### src/rtl/display_pkg.sv
`default_nettype none
// ============================================================================
// Module      : display_pkg
// Description : Shared types and constants for the dot-matrix row scanner.
// Revision    : 1.0 - initial release
// ============================================================================
package display_pkg;

   typedef enum logic [2:0] {
      IDLE    = 3'd0,
      FETCH   = 3'd1,
      WAIT    = 3'd2,
      SHIFT   = 3'd3,
      LATCH   = 3'd4,
      DISPLAY = 3'd5
   } state_t;

   localparam int ROWS         = 8;
   localparam int BITS_PER_ROW = 8;

endpackage
`default_nettype wire

### src/rtl/shift_phase_gen.sv
`default_nettype none
// ============================================================================
// Module      : shift_phase_gen
// Description : DIV-cycle prescaler giving the column shift clock level and a
//               one-cycle pulse on the last high cycle of each bit.
// Revision    : 1.0 - initial release
// ============================================================================
module shift_phase_gen #(
   parameter int DIV = 2
) (
   input  logic clk,
   input  logic rst,
   input  logic en,
   output logic sclk,
   output logic bit_done
);

   localparam int             CW     = (DIV > 1) ? $clog2(DIV) : 1;
   localparam logic [CW-1:0]  c_last = CW'(DIV - 1);

   logic [CW-1:0] r_cnt;
   logic          r_high;

   // Count DIV cycles per half-bit; idle at phase 0, sclk low when disabled
   always_ff @(posedge clk) begin
      if (rst || !en) begin
         r_cnt  <= '0;
         r_high <= 1'b0;
      end else if (r_cnt == c_last) begin
         r_cnt  <= '0;
         r_high <= ~r_high;
      end else begin
         r_cnt  <= r_cnt + 1'b1;
      end
   end

   assign sclk     = r_high;
   assign bit_done = en && r_high && (r_cnt == c_last);

endmodule
`default_nettype wire

### src/rtl/matrix_scan_ctrl.sv
`default_nettype none
// ============================================================================
// Module      : matrix_scan_ctrl
// Description : Row-scan sequencer for an 8x8 dot-matrix display: fetches a
//               row pattern, steps the pixel mux with a shift clock, latches
//               the column driver and lights the row for a fixed hold time.
// Revision    : 1.0 - initial release
// ============================================================================
module matrix_scan_ctrl
   import display_pkg::*;
#(
   parameter int DIV         = 2,
   parameter int HOLD_CYCLES = 1000,
   parameter int ROWS        = 8
) (
   input  logic            clk,
   input  logic            rst,
   input  logic            en,
   output logic            mem_rd,
   output logic [2:0]      mem_addr,
   input  logic [7:0]      mem_data,
   output logic [7:0]      dout,
   output logic [2:0]      sel,
   output logic            sclk,
   output logic            latch,
   output logic [ROWS-1:0] row_n,
   output logic            frame_done
);

   localparam int            HW          = $clog2(HOLD_CYCLES + 1);
   localparam logic [HW-1:0] c_hold_last = HW'(HOLD_CYCLES - 1);
   localparam logic [2:0]    c_last_bit  = 3'(BITS_PER_ROW - 1);
   localparam logic [2:0]    c_last_row  = 3'(ROWS - 1);

   state_t          r_state;
   state_t          w_next;
   logic [2:0]      r_row;
   logic [2:0]      r_sel;
   logic [7:0]      r_dout;
   logic [ROWS-1:0] r_row_n;
   logic [HW-1:0]   r_hold;
   logic            r_frame_done;
   logic            w_shift_en;
   logic            w_bit_done;
   logic            w_hold_last;
   logic            w_last_bit;

   assign w_shift_en  = (r_state == SHIFT);
   assign w_hold_last = (r_state == DISPLAY) && (r_hold == c_hold_last);
   assign w_last_bit  = (r_sel == c_last_bit);

   shift_phase_gen #(
      .DIV      (DIV)
   ) u_phase (
      .clk      (clk),
      .rst      (rst),
      .en       (w_shift_en),
      .sclk     (sclk),
      .bit_done (w_bit_done)
   );

   // State register
   always_ff @(posedge clk) begin
      if (rst) r_state <= IDLE;
      else     r_state <= w_next;
   end

   // Next-state logic and per-state strobes
   always_comb begin
      w_next   = r_state;
      mem_rd   = 1'b0;
      mem_addr = 3'd0;
      latch    = 1'b0;
      case (r_state)
         IDLE:    if (en) w_next = FETCH;
         FETCH: begin
            mem_rd   = 1'b1;
            mem_addr = r_row;
            w_next   = WAIT;
         end
         WAIT:    w_next = SHIFT;
         SHIFT:   if (w_bit_done && w_last_bit) w_next = LATCH;
         LATCH: begin
            latch  = 1'b1;
            w_next = DISPLAY;
         end
         DISPLAY: if (w_hold_last) w_next = en ? FETCH : IDLE;
         default: w_next = IDLE;
      endcase
   end

   // Row pointer, mux select, pattern hold, row drive and hold timer
   always_ff @(posedge clk) begin
      if (rst) begin
         r_row        <= 3'd0;
         r_sel        <= 3'd0;
         r_dout       <= 8'd0;
         r_row_n      <= '1;
         r_hold       <= '0;
         r_frame_done <= 1'b0;
      end else begin
         r_frame_done <= 1'b0;
         r_hold       <= '0;
         case (r_state)
            WAIT: begin
               r_dout <= mem_data;
               r_sel  <= 3'd0;
            end
            SHIFT: begin
               if (w_bit_done) begin
                  // Blank ahead of the latch so the new columns never show on the old row
                  if (w_last_bit) r_row_n <= '1;
                  else            r_sel   <= r_sel + 3'd1;
               end
            end
            LATCH: r_row_n <= ~(ROWS'(1) << r_row);
            DISPLAY: begin
               if (w_hold_last) begin
                  r_frame_done <= (r_row == c_last_row);
                  r_row        <= (r_row == c_last_row) ? 3'd0 : r_row + 3'd1;
                  if (!en) begin
                     // IDLE shows reset values, so clear the visible outputs on the way in
                     r_row_n <= '1;
                     r_sel   <= 3'd0;
                     r_dout  <= 8'd0;
                  end
               end else begin
                  r_hold <= r_hold + 1'b1;
               end
            end
            default: ;
         endcase
      end
   end

   assign sel        = r_sel;
   assign dout       = r_dout;
   assign row_n      = r_row_n;
   assign frame_done = r_frame_done;

endmodule
`default_nettype wire

### config.mk
export PLATFORM = ihp-sg13g2
export DESIGN_NAME = matrix_scan_ctrl
export DESIGN_NICKNAME = d
export VERILOG_FILES = /design/src/rtl/display_pkg.sv /design/src/rtl/shift_phase_gen.sv /design/src/rtl/matrix_scan_ctrl.sv
export SDC_FILE = /design/constraint.sdc
export NUM_CORES = 1
export LEC_CHECK = 0
export ABC_CLOCK_PERIOD_IN_PS = 1050
export BUFFER_PORTS_ARGS = -buffer_cell sg13g2_buf_2
export CAP_MARGIN = 20
export CORE_AREA = 22 22 86 137
export DETAILED_ROUTE_END_ITERATION = 8
export DIE_AREA = 0 0 108 159
export PLACE_DENSITY_LB_ADDON = 0.25
export SLEW_MARGIN = 20
export SYNTH_ARGS = -nofsm -noshare
export SYNTH_HDL_FRONTEND = slang
export SYNTH_SLANG_ARGS = --single-unit
### constraint.sdc
create_clock -name clk -period 1.05 [get_ports clk]
set_clock_uncertainty 0.1 [all_clocks]
set_input_delay 0.105 -clock clk [delete_from_list [all_inputs] [get_ports clk]]
set_output_delay 0.105 -clock clk [all_outputs]
set_load 0.005 [all_outputs]
After elaboration in Yosys (flattened, before gate mapping)
Index checks and enable logic that the tools add are counted.
{"block": "totals", "ff_bits": 38, "latch_bits": 0, "mem_bits_rw": 0, "mem_bits_ro": 0, "in_bits": 11, "output_inout_bits": 26, "elab_cells": 73, "memories": 0}
{"block": "op_classes", "addsub": 4, "multipliers": 0, "div": 0, "magnitude_cmp": 0, "n_eq_ne": 15, "shift": 1, "n_mux": 22, "bitwise": 4, "reduce_logical": 18}
{"cell": "$mux 8", "n": 6}
{"cell": "$mux 3", "n": 9}
{"cell": "$pmux 8 s3", "n": 1}
{"cell": "$pmux 3 s6", "n": 1}
{"cell": "$pmux 8 s2", "n": 1}
{"cell": "$ne 2x2->1 const B", "n": 7}
{"cell": "$eq 3x3->1 const B", "n": 4}
{"cell": "$add 10x1->10 const B", "n": 1}
{"cell": "$eq 10x10->1 const B", "n": 1}
{"cell": "$reduce_and 5->1", "n": 2}
{"cell": "$pmux 3 s3", "n": 1}
{"cell": "$not 8->8", "n": 1}
{"cell": "$shl 1x3->8 const A", "n": 1}
{"cell": "$add 3x1->3 const B", "n": 2}
{"cell": "$eq 3x2->1 const B", "n": 2}
{"cell": "$reduce_and 3->1", "n": 2}
{"cell": "$reduce_bool 3->1", "n": 2}
{"cell": "$reduce_or 3->1", "n": 2}
{"cell": "$logic_and 1x1->1", "n": 4}
{"cell": "$eq 3x1->1 const B", "n": 1}
{"cell": "$logic_not 3->1", "n": 1}
{"cell": "$mux 1", "n": 3}
{"cell": "$not 1->1", "n": 3}
{"cell": "$reduce_and 2->1", "n": 1}
{"cell": "5 further kinds", "n": 5}

Logic depth before layout (Yosys ltp)
Gate-level depths: netlist (run 1).
{"block": "depth", "ltp_word": 6, "mapped_depth": 6, "ltp_nobuf": 4}

By module
Synthesis (run 1) repeated with hierarchy kept, for this count alone.
{"block": "unflattened", "hier_cells": 220, "area_unflattened_um2": 3643.3}
{"mod": "matrix_scan_ctrl", "n_inst": 1, "cells_each": 212, "area_per_inst_um2": 3487.3, "seq_area_each_um2": 1763.6}
{"mod": "shift_phase_gen", "n_inst": 1, "cells_each": 8, "area_per_inst_um2": 156.0, "seq_area_each_um2": 98.0}

Worst setup path after synthesis (run 1)
Ideal clock, no wire load.
{"block": "synth_path", "path_type": "reg-to-reg", "from": "register r_hold[0]", "to": "register r_state[0]", "setup_time_ns": 0.122, "arrival_ns": 0.856, "required_ns": 0.828, "path_slack_ns": -0.028, "path_stages_with_launch": 6, "n_path_buf": 1, "synth_period_minus_slack_ns": 1.078, "path_cell_list": "dfrbpq_1 nand3_1 nor4_2 or3_2 buf_8 o21ai_1"}
{"block": "synth_via", "elab_chain_len": 4}
{"element": "start: declaration", "line_no": "matrix_scan_ctrl.sv:41", "rtl": "logic [HW-1:0] r_hold;"}
{"element": "start signal: assignment", "line_no": "matrix_scan_ctrl.sv:128", "rtl": "r_hold <= r_hold + 1'b1;"}
{"element": "$eq 10x10->1", "line_no": "matrix_scan_ctrl.sv:49", "rtl": "assign w_hold_last = (r_state == DISPLAY) && (r_hold == c_hold_last);"}
{"element": "$logic_and 1x1->1", "line_no": "matrix_scan_ctrl.sv:49"}
{"element": "$ne 2x2->1 (no line)"}
{"element": "$reduce_and 3->1 (no line)"}
{"element": "end signal: assignment", "line_no": "matrix_scan_ctrl.sv:65", "rtl": "else r_state <= w_next;"}
{"element": "end: declaration", "line_no": "matrix_scan_ctrl.sv:35", "rtl": "state_t r_state;"}
Every way passes these cells.
A chain may end at the register's enable or synchronous reset.

Final worst setup path (run 1)
{"block": "layout_path", "from": "register r_state[1]", "to": "register r_row[1]"}
{"block": "layout_via", "elab_chain_len": 3}
{"element": "$eq 3x3->1 *", "line_no": "matrix_scan_ctrl.sv:49, matrix_scan_ctrl.sv:104"}
{"element": "$logic_and 1x1->1", "line_no": "matrix_scan_ctrl.sv:49"}
{"element": "$reduce_and 2->1 (no line) *"}
{"element": "end signal: assignment", "line_no": "matrix_scan_ctrl.sv:120", "rtl": "r_row <= (r_row == c_last_row) ? 3'd0 : r_row + 3'd1;"}
{"element": "end: declaration", "line_no": "matrix_scan_ctrl.sv:37", "rtl": "logic [2:0] r_row;"}
Mark *: on every way between the ends. The rest lies on a longest branch, timed or not.

==> reports/results.md, run 1 <==
| Stage | Item | Reported |
| --- | --- | --- |
| run status | Result of the run | finished with violations |
| run status | Failing checks | setup timing |
| cts | Later-pin clock latency in the skew report | 0.23 ns |
| worst setup path | Worst path arrival time | 1.19 ns |
| worst setup path | Cell with the biggest individual delay on the critical path | or4_1 |
| power and ir drop | Reported leakage power | 172 nW |
| synth | Library cells used by synthesis | 30 |
| routing | Post-route DRC | 0 |
| sta | Endpoints failing setup | 38 |
| sta | Max-fanout violation count | 0 |
| place | Half-perimeter wire length after detailed placement | 5.25 mm |
| flow run | Total of max-cap violations | 0 |
| grt | Global Route Metal4 Usage | 0% |
| cells and area | Fraction of final layout cells with drive strength greater than 1 | 26.9% |
| cells and area | Antenna fix cells | 0 |
| sta | Final WS setup | -0.125 ns |
| sta | Fin. max-slew vios | 0 |
| floorplanning | # IOs | 37 |
| power and ir drop | Cell internal pwr | 2.38 mW |
| grt | First-pass GRT wire length | 10.7 mm |
| synth | Flop and latch count out of synthesis | 38 |
| cts | Clk sink count | 38 |
| synth | Cell area after synthesis | 3470 µm² |
| synth | Syn_area_per_cell | 17.5 µm² |
| power and ir drop | Comb pwr share | 5.8% |
| power and ir drop | Clk network pwr share | 24.4% |
| power and ir drop | Switching part of the total | 15.3% |
| sta | Hold slack final | 0.108 ns |
| sta | Slew Limit Headroom | 92.5% |
| power and ir drop | Power Dens Cells | 577 nW/µm² |
| worst setup path | Slowest stage delay, CP | 0.23 ns |
| sta | Tcrit/Tclk final | 112% |
| grt | Initial antenna violation count | 0 |
| cts | CTS H-Tree Depth | 3 |
| synth | Yosys synthesis warning count | 1 |
| cts | Maximum clock insertion buffer count | 2 |
| grt | Vias in the first global route | 1688 |
| floorplanning | Overall die height | 159 µm |
| worst setup path | Required time reported for the critical path endpoint | 1.06 ns |
| routing | Number of iterations in the first detailed-routing pass | 4 |
| worst setup path | Startpoint type of the worst setup path | flip-flop |
| worst setup path | Sort of element at the end of the critical path | flip-flop |
| power and ir drop | Overall power after layout | 2.80 mW |
| grt | Most Used Layer, Global Route | Metal2 |
| place | IO buf count | 36 |
| routing | Vias | 1750 |
| cts | CTS buffer count | 9 |
| cts | Clock edge transition at the registers on the reported setup and hold paths | 0.04 ns |
| worst setup path | Classification of the worst setup path | flip-flop to flip-flop |
| worst setup path | Cell Chain, Critical Path | nand2b_2, buf_2, buf_1, or4_1, nor3_2, mux2_1 |
| cts | CTS root buffer | buf_4 |
| grt | Metal3 Resource Use GR | 7.18% |
| power and ir drop | Seq pwr share | 69.8% |
| routing | Routed via count divided by cell count | 5.12 |
| grt | All-layer global routing usage | 5.77% |
| min path | Class of the tightest hold or removal check | primary input to flip-flop |
| place | Final RePlAce weighted congestion | 0.501 |
| sta | Unrepaired setup endpoints after global routing | yes |
| sta | Number of endpoints with negative hold slack in the final report | 0 |
| worst setup path | Delay-heaviest family, CP | simple AND/OR/NAND/NOR gates |
| cts | Clock tree from TritonCTS | built |
| floorplanning | Starting Density | 48.0% |
| synth | Post-Synthesis Cells | 199 |
| power and ir drop | Sw power | 0.428 mW |
| grt | Metal2 Resource Use GR | 17.4% |
| floorplanning | Horizontal extent of the die | 108 µm |
| routing | Antenna-violating nets left | 0 |
| floorplanning | Core area | 7240 µm² |
| cells and area | Layout overhead on the synthesized area | 40.0% |
| synth | Sequential cell area fraction in the yosys report | 53.6% |
| grt | Remaining global-route overflow | 0 |
| worst setup path | Peak fanout along the critical path | 3 |
| floorplanning | Number of tap instances | 0 |
| grt | Pin count of the biggest net entering global routing | 9 |
| routing | Wirelength per Cell | 20.4 µm |
| worst setup path | Count of buffering cells on the critical path with inverters included | 2 |
| routing | Detailed Route Iter0 Violations | 94 |
| sta | Upper clock frequency limit | 851 MHz |
| power and ir drop | Worst supply voltage drop on vdd | 5.78 mV |
| routing | Total wire length after detailed routing | 6.98 mm |
| cells and area | Number of nets in the final layout | 350 |
| sta | Shortest clock period the worst path allows after layout | 1.18 ns |
| floorplanning | Number of cell rows | 30 |
| cells and area | Layout filler cell count | 368 |
| sta | Pin slew with the least headroom to its limit | 0.189 ns |
| floorplanning | Full die area | 17200 µm² |
[power by group through the flow]
stage | logic, mW | clock network, mW | registers, mW
2_1_floorplan | 0.0745 | 0 | 1.98
3_3_place_gp | 0.134 | 0 | 1.98
3_5_place_dp | 0.138 | 0 | 1.98
4_1_cts | 0.159 | 0.704 | 1.96
5_1_grt | 0.180 | 0.760 | 1.96
6_report | 0.163 | 0.684 | 1.96
[registers in the layout, summed over array words and instances, names as in the netlist]
| register | flops |
|---|---|
| r_hold | 10 |
| dout | 8 |
| row_n | 8 |
| r_row | 3 |
| r_state | 3 |
| sel | 3 |
| frame_done | 1 |
| u_phase.r_cnt | 1 |
| u_phase.sclk | 1 |
[per-layer routing]
metal / wire [µm] / up-vias
Metal5: 0 / -
Metal4: 131 / 0
Metal3: 2390 / 29
Metal2: 4460 / 750
Metal1: - / 971
[cell usage after synthesis]
cell type	count	area [µm²]
nor2b_1	6	54.4
a221oi_1	2	29.0
a21o_1	9	114
nor3_1	20	181
nor4_1	3	32.7
o21ai_1	7	63.5
tiehi	1	7.26
nand4_1	7	76.2
and2_1	15	136
nor4_2	1	21.8
inv_1	6	32.7
or2_2	2	21.8
xnor2_1	6	87.1
mux2_1	2	36.3
and3_1	2	25.4
a21oi_1	1	9.07
nand2_1	11	79.8
or4_1	2	29.0
or3_1	1	12.7
a22oi_1	9	97.6
nand2b_1	6	54.4
dfrbpq_1	38	1860
buf_8	1	23.6
nand3_1	5	45.4
nor2_1	23	167
or3_2	1	14.5
buf_2	2	18.1
xor2_1	4	58.1
or2_1	1	9.07
buf_4	5	72.6
[placed cells by master (no fill, tap or decap), types with 7 or more instances in the layout]
cell,instances
a21o_1,9
nor2_2,12
buf_4,12
a22oi_1,9
nand2_1,11
dfrbpq_1,32
tiehi,38
o21ai_1,7
inv_1,7
nor3_1,16
dlygate4sd3_1,8
nor2_1,11
nand4_1,7
and2_1,15
buf_1,41
buf_2,47
[timing repair]
| item | CTS | global route |
|---|---|---|
| setup buffers | 5 | 5 |
| pin swaps | 16 | 22 |
| hold buffers | 8 | 0 |
| hold endpoints to repair | 8 | 0 |
| resized for setup | 17 | 13 |
| setup endpoints to repair | 38 | 42 |
[kinds of logic (layout without fill, tap and decap cells)]
kind of cell	Yosys count	in the layout	share of synthesized area (%)
AND/OR/NAND/NOR	106	106	27.7
flip-flops	38	38	53.6
other	1	38	0.209
multiplexers	2	2	1.05
AO/OA/AOI/OAI	28	28	9.03
buffers and inverters	14	120	4.23
XOR/XNOR	10	10	4.18
[per-stage QoR]
stage	instances	utilization, %	setup slack [ns]	setup TNS [ns]	cell area (µm²)
after floorplan	236	-	-0.00696	-0.00696	3760
after global placement	312	60.4	-0.0541	-0.779	4370
after detailed placement	312	60.4	-0.0755	-1.15	4370
after CTS	339	65.8	-0.102	-1.58	4760
after global routing	342	67.2	-0.177	-4.61	4860
final	342	67.2	-0.125	-2.11	4860
[layout make-up]
type | count | area (µm²) | area share (%)
sequential | 38 | 1870 | 38.5
multi-input combinational | 146 | 1550 | 31.8
timing repair buffer | 100 | 971 | 20.0
tie | 38 | 276 | 5.67
clock buffer | 12 | 152 | 3.13
inverter | 6 | 34.5 | 0.709
clock inverter | 2 | 10.9 | 0.224
[path summary, 6_finish.rpt]
path	slack, ns	start	cells after the start	endpoint
worst min-delay path	0.11	rst	3	row_n[1]$_SDFFE_PP1P_
worst max-delay path	-0.13	r_state[1]$_SDFFE_PP0P_	6	r_row[1]$_SDFFE_PP0P_
worst min register to register	0.20	u_phase.r_cnt$_SDFF_PP0_	1	u_phase.r_cnt$_SDFF_PP0_
worst max register to register	-0.13	r_state[1]$_SDFFE_PP0P_	6	r_row[1]$_SDFFE_PP0P_
[tightest hold or removal path: stages]
cell     delay [ns]
buf_2          0.11
nor2b_1        0.09
a22oi_1        0.06
No activity file was read; power rests on OpenSTA's default activity.
==> inputs of run 2 (changes only) <==
- CORE_AREA: 22 22 86 137 -> 22 22 100 118
- DIE_AREA: 0 0 108 159 -> 0 0 122 140
- SLEW_MARGIN: 20 -> 15
==> run 2 against run 1 <==
Effect of this change: the run still ends with setup timing unresolved; count of clock-buffer cells in the layout is the same; register-to-register slack improved by 0.05 ns; utilization up 0.19 points; sequential power about the same; via count is 5.7% higher; design area rose by 1.8%; non-clock buffer count up 10; flip-flop and latch count is the same; hold slack worse by 0.047 ns; worst setup slack better by 0.054 ns; sequential share of layout area shrank 0.57 points.
==> reports/results.md, run 2 (synthesis gave the netlist of run 1 again) <==
| Stage | Item | Reported |
| --- | --- | --- |
| run status | Result of the run | finished with violations |
| run status | Failing checks | setup timing |
| flow run | Total of max-cap violations | 0 |
| grt | Initial antenna violation count | 0 |
| sta | Tcrit/Tclk final | 107% |
| grt | First-pass GRT wire length | 10.8 mm |
| worst setup path | Beginning of the worst register-to-register path | r_state[1]$_SDFFE_PP0P_ |
| worst setup path | Peak fanout along the critical path | 4 |
| sta | Final WS setup | -0.0715 ns |
| grt | Pin count of the biggest net entering global routing | 9 |
| place | IO buf count | 36 |
| floorplanning | Number of tap instances | 0 |
| worst setup path | Required time reported for the critical path endpoint | 1.06 ns |
| cells and area | Most common cell after layout, fill and taps aside | buf_1 |
| cells and area | Antenna fix cells | 0 |
| floorplanning | Starting Density | 47.3% |
| worst setup path | Worst path arrival time | 1.13 ns |
| power and ir drop | Overall power after layout | 2.81 mW |
| sta | Upper clock frequency limit | 892 MHz |
| power and ir drop | Worst supply voltage drop on vdd | 8.73 mV |
| cells and area | Max reg flops | 10 |
| sta | Hold slack final | 0.0613 ns |
| cts | CTS buffer count | 9 |
| sta | Pin slew with the least headroom to its limit | 0.178 ns |
| place | Worst setup slack after placement | -0.0764 ns |
| routing | Routed via count divided by cell count | 5.26 |
| sta | Slew Limit Headroom | 92.9% |
| place | Final RePlAce weighted congestion | 0.507 |
| cts | Clock tree from TritonCTS | built |
| worst setup path | Startpoint type of the worst setup path | flip-flop |
| cells and area | Top library cells by usage in the layout, fill and taps aside | buf_1 (51), buf_2 (47), tiehi (38) |
| sta | Fin. max-slew vios | 0 |
| cts | CTS root buffer | buf_4 |
| cts | Maximum clock insertion buffer count | 2 |
| cells and area | Number of nets in the final layout | 360 |
| power and ir drop | Reported leakage power | 177 nW |
| floorplanning | Overall die height | 140 µm |
| floorplanning | # IOs | 37 |
| cts | Clk sink count | 38 |
| grt | All-layer global routing usage | 5.81% |
| cells and area | Layout overhead on the synthesized area | 42.5% |
| cells and area | Final core utilization | 67.4% |
| min path | Class of the tightest hold or removal check | primary input to flip-flop |
| cells and area | Most flop-heavy register | r_hold |
| worst setup path | Classification of the worst setup path | flip-flop to flip-flop |
| routing | Antenna-violating nets left | 0 |
| floorplanning | Full die area | 17100 µm² |
| routing | Vias | 1850 |
| floorplanning | Core area | 7350 µm² |
| routing | Wirelength per Cell | 19.7 µm |
| floorplanning | Number of cell rows | 25 |
| place | Half-perimeter wire length after detailed placement | 5.21 mm |
| cts | CTS H-Tree Depth | 3 |
| worst setup path | Sort of element at the end of the critical path | flip-flop |
| sta | Endpoints failing setup | 37 |
| cells and area | Layout filler cell count | 366 |
| grt | Remaining global-route overflow | 0 |
| sta | Setup total negative slack | -1.14 ns |
| routing | Total wire length after detailed routing | 6.92 mm |
| min path | Beginning of the worst hold path | rst |
| routing | Number of iterations in the first detailed-routing pass | 4 |
| sta | Max-fanout violation count | 0 |
| cts | Later-pin clock latency in the skew report | 0.22 ns |
| routing | Detailed Route Iter0 Violations | 89 |
| sta | Unrepaired setup endpoints after global routing | yes |
| cts | Clock edge transition at the registers on the reported setup and hold paths | 0.04 ns |
| power and ir drop | Power Dens Cells | 569 nW/µm² |
| worst setup path | Origin of the worst setup path | r_state[1]$_SDFFE_PP0P_ |
| routing | Post-route DRC | 0 |
| floorplanning | Horizontal extent of the die | 122 µm |
| cells and area | Fraction of final layout cells with drive strength greater than 1 | 27.3% |
| sta | Shortest clock period the worst path allows after layout | 1.12 ns |
| sta | Number of endpoints with negative hold slack in the final report | 0 |
| grt | Vias in the first global route | 1809 |
-- run 2: changes by cell type in the layout (fill, tap and decap cells not counted), sizes merged --
cell         change
buf              +9
dlygate4sd3      +1
-- run 2: cell type report --
cell class / count / area, µm² / share of cell area, %
repair buffers: 110 / 1040 / 20.9
flip-flops and latches: 38 / 1880 / 37.9
clock buffers: 12 / 152 / 3.08
inverters: 6 / 38.1 / 0.770
clock inverters: 2 / 10.9 / 0.220
tie cells: 38 / 276 / 5.57
multi-input cells: 146 / 1560 / 31.5
-- run 2: critical path: stages, from the launching register on --
cell,delay (ns)
dfrbpq_2,0.20
nand2b_1,0.11
buf_2,0.11
or4_1,0.21
nor3_2,0.12
mux2_1,0.17
-- run 2: path summary, 6_finish.rpt --
path / end / slack, ns / cells past startpoint
max: r_row[1]$_SDFFE_PP0P_ / -0.07 / 5
min: r_row[0]$_SDFFE_PP0P_ / 0.06 / 3
max reg2reg: r_row[1]$_SDFFE_PP0P_ / -0.07 / 5
min reg2reg: u_phase.r_cnt$_SDFF_PP0_ / 0.22 / 1
-- run 2: through the flow --
| stage | area (µm²) | instances |
|---|---|---|
| detailed placement | 4400 | 314 |
| global route | 4950 | 352 |
| CTS | 4860 | 348 |
| floorplan | 3760 | 236 |
| finish | 4950 | 352 |
| global placement | 4400 | 314 |
-- run 2: repair_timing --
action	in CTS	in global routing
hold buffers	8	1
cloned	0	0
setup buffers	12	5
resized for setup	21	11
pin swaps	27	13
setup endpoints to repair	38	39
endpoints found under the hold margin	9	1
-- run 2: layer usage --
layer   wire (µm)  global-route usage [%]  up-vias
Metal3       2660                    7.93       57
Metal2       3990                    16.3      801
Metal4        273                       0        0
Metal1          -                       -      992
Metal5          0                       0        -
-- run 2: report_power, final --
group | switching [mW] | total (mW) | internal (mW)
registers | 0.0114 | 1.96 | 1.95
logic | 0.0852 | 0.171 | 0.0858
clock network | 0.333 | 0.685 | 0.352
